File: src/rtl/knn_kbest_selector.sv
// K-best selector: scans the distance buffer and keeps the K nearest
// samples in an ascending list with a registered read port.
module knn_kbest_selector #(
    parameter int NUM_SAMPLES = 100,
    parameter int K_MAX       = 8,
    parameter int DIST_WIDTH  = 20,
    parameter int LABEL_WIDTH = 4,
    parameter int ADDR_WIDTH  = 8
) (
    input  logic                     clk,
    input  logic                     rst_n,
    input  logic                     sort_start,
    input  logic                     sort_clear,
    input  logic                     en_sort,
    input  logic [ADDR_WIDTH-1:0]    k_value,
    input  logic [ADDR_WIDTH-1:0]    num_samples,
    output logic                     dist_ren,
    output logic [ADDR_WIDTH-1:0]    dist_raddr,
    input  logic [DIST_WIDTH-1:0]    dist_rdata,
    input  logic [LABEL_WIDTH-1:0]   dist_rlabel,
    output logic                     sort_done,
    output logic                     busy,
    input  logic                     kbest_ren,
    input  logic [$clog2(K_MAX)-1:0] kbest_raddr,
    output logic [DIST_WIDTH-1:0]    kbest_dist,
    output logic [LABEL_WIDTH-1:0]   kbest_label,
    output logic [ADDR_WIDTH-1:0]    kbest_idx,
    output logic [ADDR_WIDTH-1:0]    kbest_count
);

    localparam logic [ADDR_WIDTH-1:0] KMAX_A   = ADDR_WIDTH'(K_MAX);
    localparam logic [ADDR_WIDTH-1:0] NMAX_A   = ADDR_WIDTH'(NUM_SAMPLES);
    localparam logic [DIST_WIDTH-1:0] DIST_INF = '1;

    typedef enum logic [2:0] {
        S_IDLE,
        S_CLEAR,
        S_READ,
        S_INSERT,
        S_DONE,
        S_HELD
    } state_t;

    state_t                  state_q, state_d;
    logic                    start_prev_q;
    logic [ADDR_WIDTH-1:0]   i_q, i_d;
    logic [ADDR_WIDTH-1:0]   count_q, count_d;
    logic [ADDR_WIDTH-1:0]   keff_q, keff_d;
    logic [ADDR_WIDTH-1:0]   nsmp_q, nsmp_d;
    logic [DIST_WIDTH-1:0]   slot_dist_q  [K_MAX];
    logic [DIST_WIDTH-1:0]   slot_dist_d  [K_MAX];
    logic [LABEL_WIDTH-1:0]  slot_label_q [K_MAX];
    logic [LABEL_WIDTH-1:0]  slot_label_d [K_MAX];
    logic [ADDR_WIDTH-1:0]   slot_idx_q   [K_MAX];
    logic [ADDR_WIDTH-1:0]   slot_idx_d   [K_MAX];
    logic [DIST_WIDTH-1:0]   rd_dist_q;
    logic [LABEL_WIDTH-1:0]  rd_label_q;
    logic [ADDR_WIDTH-1:0]   rd_idx_q;

    logic                    start_edge;
    logic [ADDR_WIDTH-1:0]   pos;
    logic [ADDR_WIDTH-1:0]   i_inc;

    assign start_edge = sort_start & ~start_prev_q;
    assign i_inc      = i_q + ADDR_WIDTH'(1);

    // Insert position: valid slots form a sorted prefix, so counting
    // entries <= operand keeps equal distances in arrival order.
    always_comb begin
        pos = '0;
        for (int j = 0; j < K_MAX; j++) begin
            if ((ADDR_WIDTH'(j) < count_q) && (slot_dist_q[j] <= dist_rdata)) begin
                pos = pos + ADDR_WIDTH'(1);
            end
        end
    end

    always_comb begin
        state_d      = state_q;
        i_d          = i_q;
        count_d      = count_q;
        keff_d       = keff_q;
        nsmp_d       = nsmp_q;
        slot_dist_d  = slot_dist_q;
        slot_label_d = slot_label_q;
        slot_idx_d   = slot_idx_q;
        dist_ren     = 1'b0;
        dist_raddr   = '0;
        busy         = 1'b0;
        sort_done    = 1'b0;

        unique case (state_q)
            S_IDLE, S_HELD: begin
                if (start_edge) begin
                    state_d = S_CLEAR;
                    keff_d  = (k_value > KMAX_A) ? KMAX_A : k_value;
                    nsmp_d  = (num_samples > NMAX_A) ? NMAX_A : num_samples;
                end
            end
            S_CLEAR: begin
                busy    = 1'b1;
                count_d = '0;
                i_d     = '0;
                for (int j = 0; j < K_MAX; j++) begin
                    slot_dist_d[j]  = DIST_INF;
                    slot_label_d[j] = '0;
                    slot_idx_d[j]   = '0;
                end
                if ((nsmp_q == '0) || (keff_q == '0)) begin
                    state_d = S_DONE;
                end else begin
                    state_d = S_READ;
                end
            end
            S_READ: begin
                busy       = 1'b1;
                dist_raddr = i_q;
                if (en_sort) begin
                    dist_ren = 1'b1;
                    state_d  = S_INSERT;
                end
            end
            S_INSERT: begin
                busy = 1'b1;
                if (pos < keff_q) begin
                    for (int j = 1; j < K_MAX; j++) begin
                        if ((ADDR_WIDTH'(j) > pos) && (ADDR_WIDTH'(j) < keff_q)) begin
                            slot_dist_d[j]  = slot_dist_q[j-1];
                            slot_label_d[j] = slot_label_q[j-1];
                            slot_idx_d[j]   = slot_idx_q[j-1];
                        end
                    end
                    for (int j = 0; j < K_MAX; j++) begin
                        if (ADDR_WIDTH'(j) == pos) begin
                            slot_dist_d[j]  = dist_rdata;
                            slot_label_d[j] = dist_rlabel;
                            slot_idx_d[j]   = i_q;
                        end
                    end
                    if (count_q < keff_q) begin
                        count_d = count_q + ADDR_WIDTH'(1);
                    end
                end
                i_d = i_inc;
                if (i_inc == nsmp_q) begin
                    state_d = S_DONE;
                end else begin
                    state_d = S_READ;
                end
            end
            S_DONE: begin
                sort_done = 1'b1;
                state_d   = S_HELD;
            end
            default: begin
                state_d = S_IDLE;
            end
        endcase

        // Flush has priority over everything, including a same-cycle start.
        if (sort_clear) begin
            state_d    = S_IDLE;
            count_d    = '0;
            dist_ren   = 1'b0;
            dist_raddr = '0;
            busy       = 1'b0;
            sort_done  = 1'b0;
            for (int j = 0; j < K_MAX; j++) begin
                slot_dist_d[j]  = DIST_INF;
                slot_label_d[j] = '0;
                slot_idx_d[j]   = '0;
            end
        end
    end

    always_ff @(posedge clk or negedge rst_n) begin
        if (!rst_n) begin
            state_q      <= S_IDLE;
            start_prev_q <= 1'b0;
            i_q          <= '0;
            count_q      <= '0;
            keff_q       <= '0;
            nsmp_q       <= '0;
            for (int j = 0; j < K_MAX; j++) begin
                slot_dist_q[j]  <= DIST_INF;
                slot_label_q[j] <= '0;
                slot_idx_q[j]   <= '0;
            end
        end else begin
            state_q      <= state_d;
            start_prev_q <= sort_start;
            i_q          <= i_d;
            count_q      <= count_d;
            keff_q       <= keff_d;
            nsmp_q       <= nsmp_d;
            slot_dist_q  <= slot_dist_d;
            slot_label_q <= slot_label_d;
            slot_idx_q   <= slot_idx_d;
        end
    end

    always_ff @(posedge clk or negedge rst_n) begin
        if (!rst_n) begin
            rd_dist_q  <= '0;
            rd_label_q <= '0;
            rd_idx_q   <= '0;
        end else if (kbest_ren) begin
            if (ADDR_WIDTH'(kbest_raddr) < count_q) begin
                rd_dist_q  <= slot_dist_q[kbest_raddr];
                rd_label_q <= slot_label_q[kbest_raddr];
                rd_idx_q   <= slot_idx_q[kbest_raddr];
            end else begin
                rd_dist_q  <= DIST_INF;
                rd_label_q <= '0;
                rd_idx_q   <= '0;
            end
        end
    end

    assign kbest_dist  = rd_dist_q;
    assign kbest_label = rd_label_q;
    assign kbest_idx   = rd_idx_q;
    assign kbest_count = count_q;

endmodule

File: config.mk
export PLATFORM = asap7
export DESIGN_NAME = knn_kbest_selector
export DESIGN_NICKNAME = d
export VERILOG_FILES = /design/src/rtl/knn_kbest_selector.sv
export SDC_FILE = /design/constraint.sdc
export NUM_CORES = 1
export LEC_CHECK = 0
export BUFFER_PORTS_ARGS = -buffer_cell BUFx2_ASAP7_75t_R
export CORE_MARGIN = 1.2
export CORE_UTILIZATION = 49
export CORNER = WC
export CTS_CLUSTER_SIZE = 30
export DETAILED_ROUTE_END_ITERATION = 12
export PLACE_DENSITY = 0.68
export SYNTH_ARGS = -nofsm -noshare
export SYNTH_HDL_FRONTEND = slang
export SYNTH_SLANG_ARGS = --single-unit
File: constraint.sdc
# times in ps, capacitances in fF
create_clock -name clk -period 2260 [get_ports clk]
set_input_delay 452 -clock clk [delete_from_list [all_inputs] [get_ports clk]]
set_output_delay 452 -clock clk [all_outputs]
set_load 1 [all_outputs]
After elaboration in Yosys (flattened, before gate mapping) --
Cells that the tools add are included.
Word-level totals: flip-flop bits (word level) 324, bits of input ports 49, output and inout port bits 51, logic and storage cells 237
Operators by class: add/sub/neg operators 9, $lt $le $gt $ge 36, equal/unequal tests 25, multiplexer cells 96, bitwise logic cells 3, reductions and logical operators 35
Operator list (count):
- $mux W20 | 18
- $mux W160 | 2
- $pmux W160 S2 | 1
- $mux W8 | 32
- $le A20 B20 Y1 | 8
- $mux W64 | 2
- $pmux W64 S2 | 1
- $add A8 B1 Y8 const B | 9
- $mux W4 | 18
- $lt A3 B8 Y1 const A | 8
- $mux W32 | 2
- $pmux W32 S2 | 1
- $bmux W20 S3 | 1
- $eq A3 B8 Y1 const A | 4
- $gt A3 B8 Y1 const A | 4
- $lt A2 B8 Y1 const A | 4
- $pmux W8 S2 | 2
- $ne A4 B4 Y1 const B | 7
- $reduce_and A3 Y1 | 9
- $bmux W8 S3 | 1
- $logic_not A8 Y1 | 3
- $lt A1 B8 Y1 const A | 3
- $eq A2 B8 Y1 const A | 2
- $gt A2 B8 Y1 const A | 2
- 27 further kinds | 60

Logic depth before layout (Yosys ltp) --
Gate-level depths: netlist of the first run.
depth after elaboration 24, depth in mapped cells 29, depth with buffers taken out 22

Least setup slack after synthesis of the first run --
No wires, ideal clock.
path type input to register, from input dist_rdata[1], to register slot_idx_q[26] (netlist name), setup time 39.0 ps, data arrival time 1739.7 ps, data required time 2221.0 ps, slack 481.3 ps, stages 27, buffers on the path 5, cells stage by stage BUFx2 > BUFx2 > BUFx2 > AO22x1 > OA21x2 > MAJx2 > MAJx2 > AO21x1 > AO21x1 > AO22x1 > AO21x1 > NAND2x1 > AO221x1 > AO221x1 > AO22x1 > FAx1 > INVx1 > FAx1 > AND2x2 > INVx1 > OR3x1 > AO32x1 > AO221x2 > BUFx6f > BUFx3 > OR5x1 > OAI21x1
On the way: longest elaborated chain between the ends 22, elaborated cells on any way between the ends 42, those cells by class add/sub: 7; order compare: 10; eq/ne: 3; mux: 12; reduce/logical: 10
Ends and longest elaborated chain:
- from (decl) | RTL line 19 | input logic [DIST_WIDTH-1:0] dist_rdata,
- $le A20 B20 Y1 | RTL line 72 | if ((ADDR_WIDTH'(j) < count_q) && (slot_dist_q[j] <= dist_rdata)) begin
- $logic_and A1 B1 Y1 | RTL line 72
- $mux W1 | RTL line 72
- $add A8 B1 Y8 | RTL line 73 | pos = pos + ADDR_WIDTH'(1);
- $mux W8 | RTL line 72
- $add A8 B1 Y8 | RTL line 73
- $mux W8 | RTL line 72
- $add A8 B1 Y8 | RTL line 73
- [... 2 more ...]
- $mux W8 | RTL line 72
- $add A8 B1 Y8 | RTL line 73
- $mux W8 | RTL line 72
- $add A8 B1 Y8 | RTL line 73
- $mux W8 | RTL line 72
- $add A8 B1 Y8 | RTL line 73
- $mux W8 * | RTL line 72
- branches (longest 5 deep; another with $gt A3 B8 Y1)
- to (signal assigned) | RTL line 198 | slot_idx_q <= slot_idx_d;
- to (decl) | RTL line 54 | logic [ADDR_WIDTH-1:0] slot_idx_q [K_MAX];
Every way passes the cells marked *. The select of a mux whose other input is x is not followed. A chain may end at the register's enable or synchronous reset.

Worst setup path in the final report of the first run --
from input dist_rdata[1], to register slot_dist_q[91] (netlist name)
On the way: longest elaborated chain between the ends 22, elaborated cells on any way between the ends 42, those cells by class add/sub: 7; order compare: 10; eq/ne: 3; mux: 12; reduce/logical: 10
Ends and longest elaborated chain:
- $le A20 B20 Y1 | RTL line 72
- $logic_and A1 B1 Y1 | RTL line 72
- $mux W1 | RTL line 72
- $add A8 B1 Y8 | RTL line 73
- $mux W8 | RTL line 72
- $add A8 B1 Y8 | RTL line 73
- $mux W8 | RTL line 72
- $add A8 B1 Y8 | RTL line 73
- [... 2 more ...]
- $mux W8 | RTL line 72
- $add A8 B1 Y8 | RTL line 73
- $mux W8 | RTL line 72
- $add A8 B1 Y8 | RTL line 73
- $mux W8 | RTL line 72
- $add A8 B1 Y8 | RTL line 73
- $mux W8 * | RTL line 72
- branches (longest 5 deep; another with $gt A2 B8 Y1)
- to (signal assigned) | RTL line 196 | slot_dist_q <= slot_dist_d;
- to (decl) | RTL line 50 | logic [DIST_WIDTH-1:0] slot_dist_q [K_MAX];
Marks and branches as above.

==> results.md, run 1 <==
- First-pass GRT wire length: roughly 15000 um
- Seq/Total Area, Yosys: 32.6%
- Top post-synthesis cells by count: 319 x DFFASRHQNx1, 314 x OA211x2, 309 x NAND2x1
- Vias: ~30000
- M2 wire length: around 3400 um
- RSZ-0062 raised after global routing: false
- Mapped Area: ~370 um2
- Pleak: around 4.5 uW
- Combinational share of power: between 30% and 40%
- Row count: 101
- Max transition margin: -5.57%
- Pwr/cell area: 794 mW/mm2
- CP Data Arrival Time: around 2100 ps
- Net Sw Frac: about two fifths
- CP max FO: 33
- Period utilisation layout: between 80% and 90%
- Outcome: finished with violations
- # setup viols final: 0
- Critical path's largest stage delay: ~170 ps
- Hold Vio Cnt, Final: 0
- Number of remaining DRC errors: 0
- Htree depth: 1
- Fraction of layout cells with a size suffix above 1: ~37%
- Routed WL: just over 10000 um
- Port Buf Inserts: 99
- Post-layout min period: between 1500 and 2000 ps
- M4 WL: roughly 1300 um
- TritonRoute pass-1 iters: 4
- Full die area: roughly 890 um2
- CP Launch Type: input pin
- Core Util, Final: approximately 52%
- Drt initial violations: 875
- Final Non-Filler Cells: 3339
- Root buf cell: BUFx8
- Fraction of registers with async set or reset after synthesis: between 90% and 100%
- CP required: 2351 ps
- Max VDD drop: 0.000862 V
- TritonCTS clock tree: done
- GP Congestion: between 0.6 and 0.7
- Critical-path cell list: BUFx2 -> AO22x1 -> OA21x2 -> MAJx2 -> MAJx2 -> AO21x1 -> AO21x1 -> AO22x1 -> AO21x1 -> NAND2x1 -> AO221x1 -> AO221x1 -> AO22x1 -> FAx1 -> INVx1 -> FAx1 -> AND2x2 -> INVx1 -> OR4x1 -> AND4x1 -> AO221x2 -> NOR2x2 -> BUFx3 -> AOI21x1
- Pint: about 190 uW
- Layout Nets: approximately 3100
- Worst Max-Slew Pin Slew: 338 ps
- Share of Yosys cell area claimed by the top area cell type: 32.6%
- Peak Freq: 504 MHz
- Average wire per standard cell: 3.10 um
- Clock Skews: approximately 17 ps
- Post-Place Cell Area: about 380 um2
- Gr ovfl total: 0
- Dpl cells: around 3300
- P&R area growth vs syn: 5.16%
- HPWL Detailed: between 6000 and 7000 um
- Top-count cell post-synth: DFFASRHQNx1
- Vias in the first global route: approximately 26000
- Post-CTS setup repair buffer count: 0
- Yosys warning total: 1
- Reg clk slew, reported paths: about 24 ps
- Mapped Cells: around 2900
- Routed Antenna Nets: 0
- Failing checks: max-slew violations
- Clk buf depth: 3
- Switch Pwr: ~120 uW
- Register share of total power: 35.4%
- Worst hold path class: flip-flop to flip-flop
- CP max-delay cell: FAx1
- Ys flop type: DFFASRHQNx1
- CP Capture Type: flip-flop
- Final Slew Violations: between 50 and 60
- TritonCTS Buffers: 21
- Post-cts sizing count: 0
- Core Box Area: between 700 and 800 um2
- Area contributors post-synth: DFFASRHQNx1 33%, OA211x2 9.9%, NAND2x1 7.3%
- Worst skew pair latency: between 100 and 150 ps
- Io pins: 100
- Die X: ~30 um
- Gr usage total: 13.4%
- Setup TNS: 0 ps
- Routed wl M3: approximately 5300 um
- MaxCap Viol Count: 0
- Syn_area_per_cell: between 0.1 and 0.15 um2
- Chip height: 29.9 um
- Fin area: approximately 390 um2
- Largest net degree at the start of global routing: ~100
- Number of synthesized register bits: ~320
- CTS Hold Buffers Added: 0
- Drt via density: ~8.9
- WS Path Type: input pin to flip-flop
- ANT cells: 0
- Post-synth top area cell: DFFASRHQNx1
- Clk sinks: approximately 320
- Initial core utilization: roughly 50%
- Distinct cells, synth: 48
- Clock power share: 34.3%
-- path summary, 6_finish.rpt --
| path | startpoint | endpoint | slack, ps | depth (start not counted) |
|---|---|---|---|---|
| setup / recovery | dist_rdata[1] | slot_dist_q[91] | 277 | 24 |
| hold / removal | slot_idx_q[62] | slot_idx_q[62] | 81 | 1 |
| setup reg to reg | kbest_count[3] | slot_dist_q[91] | 596 | 19 |
| hold reg to reg | slot_idx_q[62] | slot_idx_q[62] | 81 | 1 |
| max in group asynchronous | rst_n | slot_dist_q[78] | 1513 | 3 |
| min in group asynchronous | rst_n | kbest_dist[6] | 343 | 1 |
-- power groups by stage --
stage               Clock [uW]  Sequential, uW  Combinational [uW]
detailed placement           0             112                92.1
floorplan                    0             108                84.8
CTS                        106             110                92.4
global route               111             110                96.9
finish                     106             110                93.8
global placement             0             112                91.3
-- cell usage in the layout, fill, tap and decap left out, types with 18 or more instances in the layout --
cell type    instances
DFFASRHQNx1        319
TIEHIx1            319
OA211x2            314
NAND2x1            309
OA21x2             254
INVx1              233
AOI21x1            140
AND2x2             133
BUFx2              133
AO21x1             126
OR3x1              107
XNOR2x2             82
OAI21x1             82
OR4x1               75
NOR2x1              60
OR5x1               56
OR2x2               54
MAJx2               38
OA22x2              27
XOR2x2              25
AO221x1             18
BUFx16f             18
-- layout make-up --
cell class | count | area (um2)
clock buffer | 28 | 7.35
clock inverter | 9 | 1.08
fill | 3937 | 358
inverter | 236 | 10.4
multi-input combinational | 2021 | 217
sequential | 319 | 121
tap | 253 | 7.38
tie | 319 | 14.0
timing repair buffer | 154 | 12.2
-- flip-flops by register name (all words and copies together) (netlist names) --
| name | cells |
|---|---|
| i_q | 8 |
| slot_label_q | 32 |
| state_q | 3 |
| kbest_idx | 8 |
| kbest_count | 8 |
| slot_dist_q | 160 |
| start_prev_q | 1 |
| keff_q | 4 |
| kbest_label | 4 |
| slot_idx_q | 64 |
| nsmp_q | 7 |
| kbest_dist | 20 |
-- worst max-delay path, delay by kind of cell --
family	cells	cell delay [ps]
fa+ha+maj	4	394
buf+inv	4	294
compound gates	11	565
simple gates	5	339
-- through the flow --
step / power (uW) / setup WS (ps) / hold slack, ps
3_3_place_gp: 203 / 216 / 81.4
6_report: 310 / 277 / 80.7
3_5_place_dp: 204 / 197 / 82.4
4_1_cts: 309 / 325 / 82.2
5_1_grt: 318 / 249 / 84.3
2_1_floorplan: 193 / 481 / 79.1
-- layer usage --
metal / up-vias / part of all wire (%) / global-route usage, %
M1: 10200 / - / -
M2: 16900 / 33 / 30.8
M3: 2471 / 51 / 29.0
M4: 228 / 12 / 2.52
M5: 0 / 3.4 / 2.78
M6: 0 / 0 / 0
M7: - / 0 / 0
-- logic make-up after synthesis --
family                   after synthesis  share of synthesized area, %
buffers and inverters                531                          8.94
XOR/XNOR                             109                          4.72
AND/OR/NAND/NOR                      845                          21.0
other                                  1                        0.0118
flip-flops                           319                          32.6
adder cells (fa/ha/maj)               40                          1.45
AO/OA/AOI/OAI                       1027                          31.2
Power figures use the tool's default switching activity.
==> run 2: changes to the inputs <==
Settings changed: CTS_BUF_LIST from default to BUFx2_ASAP7_75t_R, RECOVER_POWER from default to 50.
==> results.md, run 2 (synthesized netlist as in run 1, its figures left out) <==
- Outcome: finished with violations
- Failing checks: max-slew violations
- Initial core utilization: approximately half
- Register share of total power: between 30% and 40%
- Worst skew pair latency: 180 ps
- Routed WL: ~10000 um
- Clock power share: about 30%
- Drt via density: 8.83
- Chip height: between 20 and 30 um
- Vias in the first global route: 26400
- Vias: about 30000
- CP max FO: 33
- Port Buf Inserts: 99
- Max FFs per register: 160
- Peak Freq: between 500 and 600 MHz
- Dpl cells: 3302
- CP Launch Type: input pin
- P&R area growth vs syn: 4.94%
- Core Util, Final: between 50% and 60%
- Period utilisation layout: a little under nine tenths
- WS Path Type: input pin to flip-flop
- TritonCTS clock tree: done
- Switch Pwr: ~120 uW
- Row count: around 100
- Pleak: 4.40 uW
- Root buf cell: BUFx2
- Post-cts sizing count: 0
- Reg clk slew, reported paths: about 32 ps
- Clk buf depth: 3
- Gr ovfl total: 0
- Worst hold path class: flip-flop to flip-flop
- Layout Nets: approximately 3200
- Number of remaining DRC errors: 0
- Post-layout min period: 1941 ps
- TritonRoute pass-1 iters: 5
- # setup viols final: 0
- Htree depth: 3
- CP Capture Type: flip-flop
- Reg with most FFs: slot_dist_q
- Slack of the worst reg-to-reg path: roughly 590 ps
- First-pass GRT wire length: 15400 um
- Average wire per standard cell: approximately 3.1 um
- CTS Hold Buffers Added: 0
- Setup TNS: 0 ps
- Fraction of layout cells with a size suffix above 1: a little under two fifths
- Io pins: 100
- Post-CTS setup repair buffer count: 0
- TritonCTS Buffers: 67
- Pwr/cell area: about 740 mW/mm2
- Drt initial violations: around 940
- Clk sinks: about 320
- Net Sw Frac: approximately two fifths
- Hold Vio Cnt, Final: 0
- Routed Antenna Nets: 0
- Die X: about 30 um
- HPWL Detailed: just under 7000 um
- Most frequent cells in the layout: 319 x DFFASRHQNx1, 319 x TIEHIx1, 314 x OA211x2
- RSZ-0062 raised after global routing: false
- Clock Skews: between 20 and 25 ps
- CP required: approximately 2400 ps
- Combinational share of power: 32.4%
- Full die area: between 800 and 900 um2
- Worst Max-Slew Pin Slew: 622 ps
- Core Box Area: approximately 750 um2
- Registers with the most flip-flops: slot_dist_q (160), slot_idx_q (64), slot_label_q (32)
- Gr usage total: about 14%
- MaxCap Viol Count: 0
- CP Data Arrival Time: about 2100 ps
- Final Slew Violations: between 300 and 400
- Largest net degree at the start of global routing: roughly 100
- Pint: approximately 160 uW
- Overall power: just under 300 uW
- Max transition margin: -94.5%
- Max VDD drop: roughly 0.00052 V
- GP Congestion: 0.601
- Final Non-Filler Cells: approximately 3400
- ANT cells: 0
-- run 2: changes by cell type in the layout (fill, tap and decap cells not counted), moves of 2 or more --
cell / change
BUFx16f: -18
BUFx2: +95
BUFx5: -4
BUFx8: -8
INVx2: +17
INVx3: -3
INVx5: -2
-- run 2: final timing paths --
kind,start,endpoint,depth (start not counted)
min in group asynchronous,rst_n,kbest_dist[11],1
max reg2reg,kbest_count[3],slot_dist_q[45],19
max in group asynchronous,rst_n,slot_dist_q[77],3
max,dist_rdata[1],slot_dist_q[45],24
min,slot_idx_q[62],slot_idx_q[62],1
min reg2reg,slot_idx_q[62],slot_idx_q[62],1
-- run 2: power by group through the flow --
stage	sequential [uW]	clock, uW	combinational [uW]
floorplan	108	0	84.8
global placement	112	0	91.3
detailed placement	112	0	92.1
CTS	109	87.1	92.4
global route	109	93.0	96.7
finish	109	86.8	93.7
-- run 2: per-layer routing --
layer	part of all wire (%)	track usage, %	vias up	wire [um]
M7	0	0	-	0
M6	0	0	0	0
M5	4.0	3.71	2	419
M4	13	3.01	284	1370
M3	51	28.9	2669	5300
M2	32	30.8	16900	3360
M1	-	-	10300	-
-- run 2: area by class of cell --
cell class / instances / area, um2
Inverter: 236 / 10.4
Multi-Input combinational cell: 2021 / 217
Tie cell: 319 / 14.0
Sequential cell: 319 / 121
Tap cell: 253 / 7.38
Clock buffer: 91 / 6.63
Clock inverter: 21 / 1.30
Fill cell: 4030 / 359
Timing Repair Buffer: 154 / 11.9
-- run 2: through the flow --
| stage | hold slack, ps | instance area, um2 | setup slack [ps] |
|---|---|---|---|
| 6_report | 80.6 | 389 | 319 |
| 5_1_grt | 84.0 | 389 | 304 |
| 4_1_cts | 81.7 | 389 | 369 |
| 3_5_place_dp | 82.4 | 382 | 197 |
| 3_3_place_gp | 81.4 | 382 | 216 |
| 2_1_floorplan | 79.1 | 385 | 481 |
-- run 2: worst max-delay path: stages --
cell	delay (ps)
BUFx2	87
AO22x1	76
OA21x2	37
MAJx2	36
MAJx2	34
AO21x1	24
AO21x1	28
AO22x1	31
AO21x1	35
NAND2x1	16
AO221x1	49
AO221x1	49
AO22x1	49
FAx1	171
INVx1	62
FAx1	153
AND2x2	88
INVx1	48
OR4x1	39
AND4x1	45
AO221x2	158
NOR2x2	98
BUFx2	118
AOI21x1	35
==> run 3: changes to the inputs <==
Settings changed: CORE_UTILIZATION 49 to 60, PLACE_DENSITY 0.68 to 0.8.
==> results.md, run 3 (synthesized netlist as in run 1, its figures left out) <==
- Worst Setup SP: dist_rdata[1]
- Routed Antenna Nets: 0
- FF-to-FF path depth: 22
- Routed WL: around 10000 um
- Fraction of layout cells with a size suffix above 1: 38.4%
- Drt via density: 9.11
- TritonCTS clock tree: done
- CP Launch Type: input pin
- Worst skew pair latency: about 190 ps
- Final Slew Violations: approximately 570
- Buf/Inv on CP: 5
- Gr usage total: 16.2%
- Initial core utilization: 60.9%
- CP max-delay cell: FAx1
- Die X: about 27 um
- Fin area: approximately 390 um2
- Worst Max-Slew Pin Slew: around 540 ps
- M4 WL: approximately 1600 um
- Reg with most FFs: slot_dist_q
- Outcome: finished with violations
- Final worst slack: between 200 and 300 ps
- Failing checks: max-slew violations
- Worst setup endpoint: slot_dist_q[63]
- Routed wl M3: approximately 5300 um
- Average wire per standard cell: between 3 and 4 um
- Full die area: about 740 um2
- Hold Path Depth: 1
- Critical path depth: 25
- CP Data Arrival Time: ~2100 ps
- First-pass GRT wire length: ~15000 um
- Clk buf depth: 3
- RSZ-0062 raised after global routing: false
- Max FFs per register: 160
- Max VDD drop: 0.000398 V
- Final Non-Filler Cells: around 3300
- CTS Hold Buffers Added: 0
- Post-CTS setup repair buffer count: 0
- ANT cells: 0
- Reg clk slew, reported paths: 42 ps
- Worst hold path class: flip-flop to flip-flop
- Pre-CTS WS: approximately 160 ps
- GP Congestion: roughly 0.62
- Vias in the first global route: 26800
- # setup viols final: 0
- Clock Skews: approximately 25 ps
- Number of remaining DRC errors: 0
- WS Path Type: input pin to flip-flop
- CP required: about 2400 ps
- Vias: between 30000 and 40000
- Layout Nets: around 3200
- Row count: 91
- Peak Freq: roughly 510 MHz
- Drt initial violations: a little under 1000
- Most frequent cells in the layout: 319 x DFFASRHQNx1, 319 x TIEHIx1, 314 x OA211x2
- Clk sinks: around 320
- Core Box Area: about 610 um2
- HPWL Detailed: 6840 um
- TritonCTS Buffers: 60
- Filler Cell Count: ~3200
- P&R area growth vs syn: 4.27%
- Registers with the most flip-flops: slot_dist_q (160), slot_idx_q (64), slot_label_q (32)
- Chip height: between 20 and 30 um
- Pwr/cell area: 745 mW/mm2
- Htree depth: 2
- Post-layout min period: between 1500 and 2000 ps
- Io pins: 100
- Hold Vio Cnt, Final: 0
- Post-Place Cell Area: around 380 um2
- TritonRoute pass-1 iters: 4
- CP max FO: between 50 and 60
- Gr ovfl total: 0
- CP Capture Type: flip-flop
- CP top delay family: compound AO/OA/AOI/OAI gates
- Period utilisation layout: between 80 and 90%
- Crit Reg-Reg Startpoint: slot_dist_q[80]
- Critical path's largest stage delay: between 150 and 200 ps
- Largest net degree at the start of global routing: between 100 and 150
- Setup TNS: 0 ps
- Slack of the worst reg-to-reg path: between 500 and 600 ps
- Reg-to-Reg End: slot_dist_q[63]
- M2 wire length: roughly 2800 um
- Root buf cell: BUFx2
- Post-cts sizing count: 0
- Pleak: about 4.4 uW
- Dpl cells: about 3200
- MaxCap Viol Count: 0
- Port Buf Inserts: 99
- Max transition margin: -68.0%
## run 3: worst register-to-register path, delay by kind of cell (launching register included)
family | cells | stage delay (ps)
compound gates | 9 | 542
fa+ha+maj | 5 | 428
buf+inv | 4 | 339
flops | 1 | 141
simple gates | 4 | 219
## run 3: cell type report
cell class / instances / area [um2] / area share (%)
Sequential cell: 319 / 121 / 31.3
Tap cell: 182 / 5.31 / 1.37
Timing Repair Buffer: 153 / 11.5 / 2.98
Clock buffer: 84 / 6.12 / 1.58
Tie cell: 319 / 14.0 / 3.61
Inverter: 236 / 10.4 / 2.68
Multi-Input combinational cell: 2021 / 217 / 56.0
Clock inverter: 29 / 1.75 / 0.453
## run 3: metrics by stage
step	util (%)	hold WS (ps)	total power, uW
CTS	63.6	81.2	286
floorplan	-	79.1	193
detailed placement	62.3	82.0	203
global placement	62.3	81.4	202
global route	63.5	84.6	296
finish	63.5	80.6	288
## run 3: per-layer routing
layer	vias to the layer above	track usage, %	part of all wire (%)
M7	-	0.460	0.33
M6	6	0.100	0.13
M5	15	4.47	4.3
M4	383	3.79	16
M3	3158	35.6	52
M2	16600	34.8	28
M1	10300	-	-
## run 3: worst min-delay path by stage
stage	start	to	slack, ps
6_report	slot_idx_q[23]	slot_idx_q[23]	81
5_1_grt	slot_idx_q[23]	slot_idx_q[23]	85
4_1_cts	slot_idx_q[21]	slot_idx_q[21]	81
3_5_place_dp	slot_idx_q[21]	slot_idx_q[21]	82
3_3_place_gp	slot_idx_q[20]	slot_idx_q[20]	81
2_1_floorplan	slot_idx_q[50]	slot_idx_q[50]	79
## run 3: where the power goes
part / switching, uW / internal, uW
logic: 61.3 / 29.1
clock network: 53.9 / 31.5
registers: 6.23 / 102
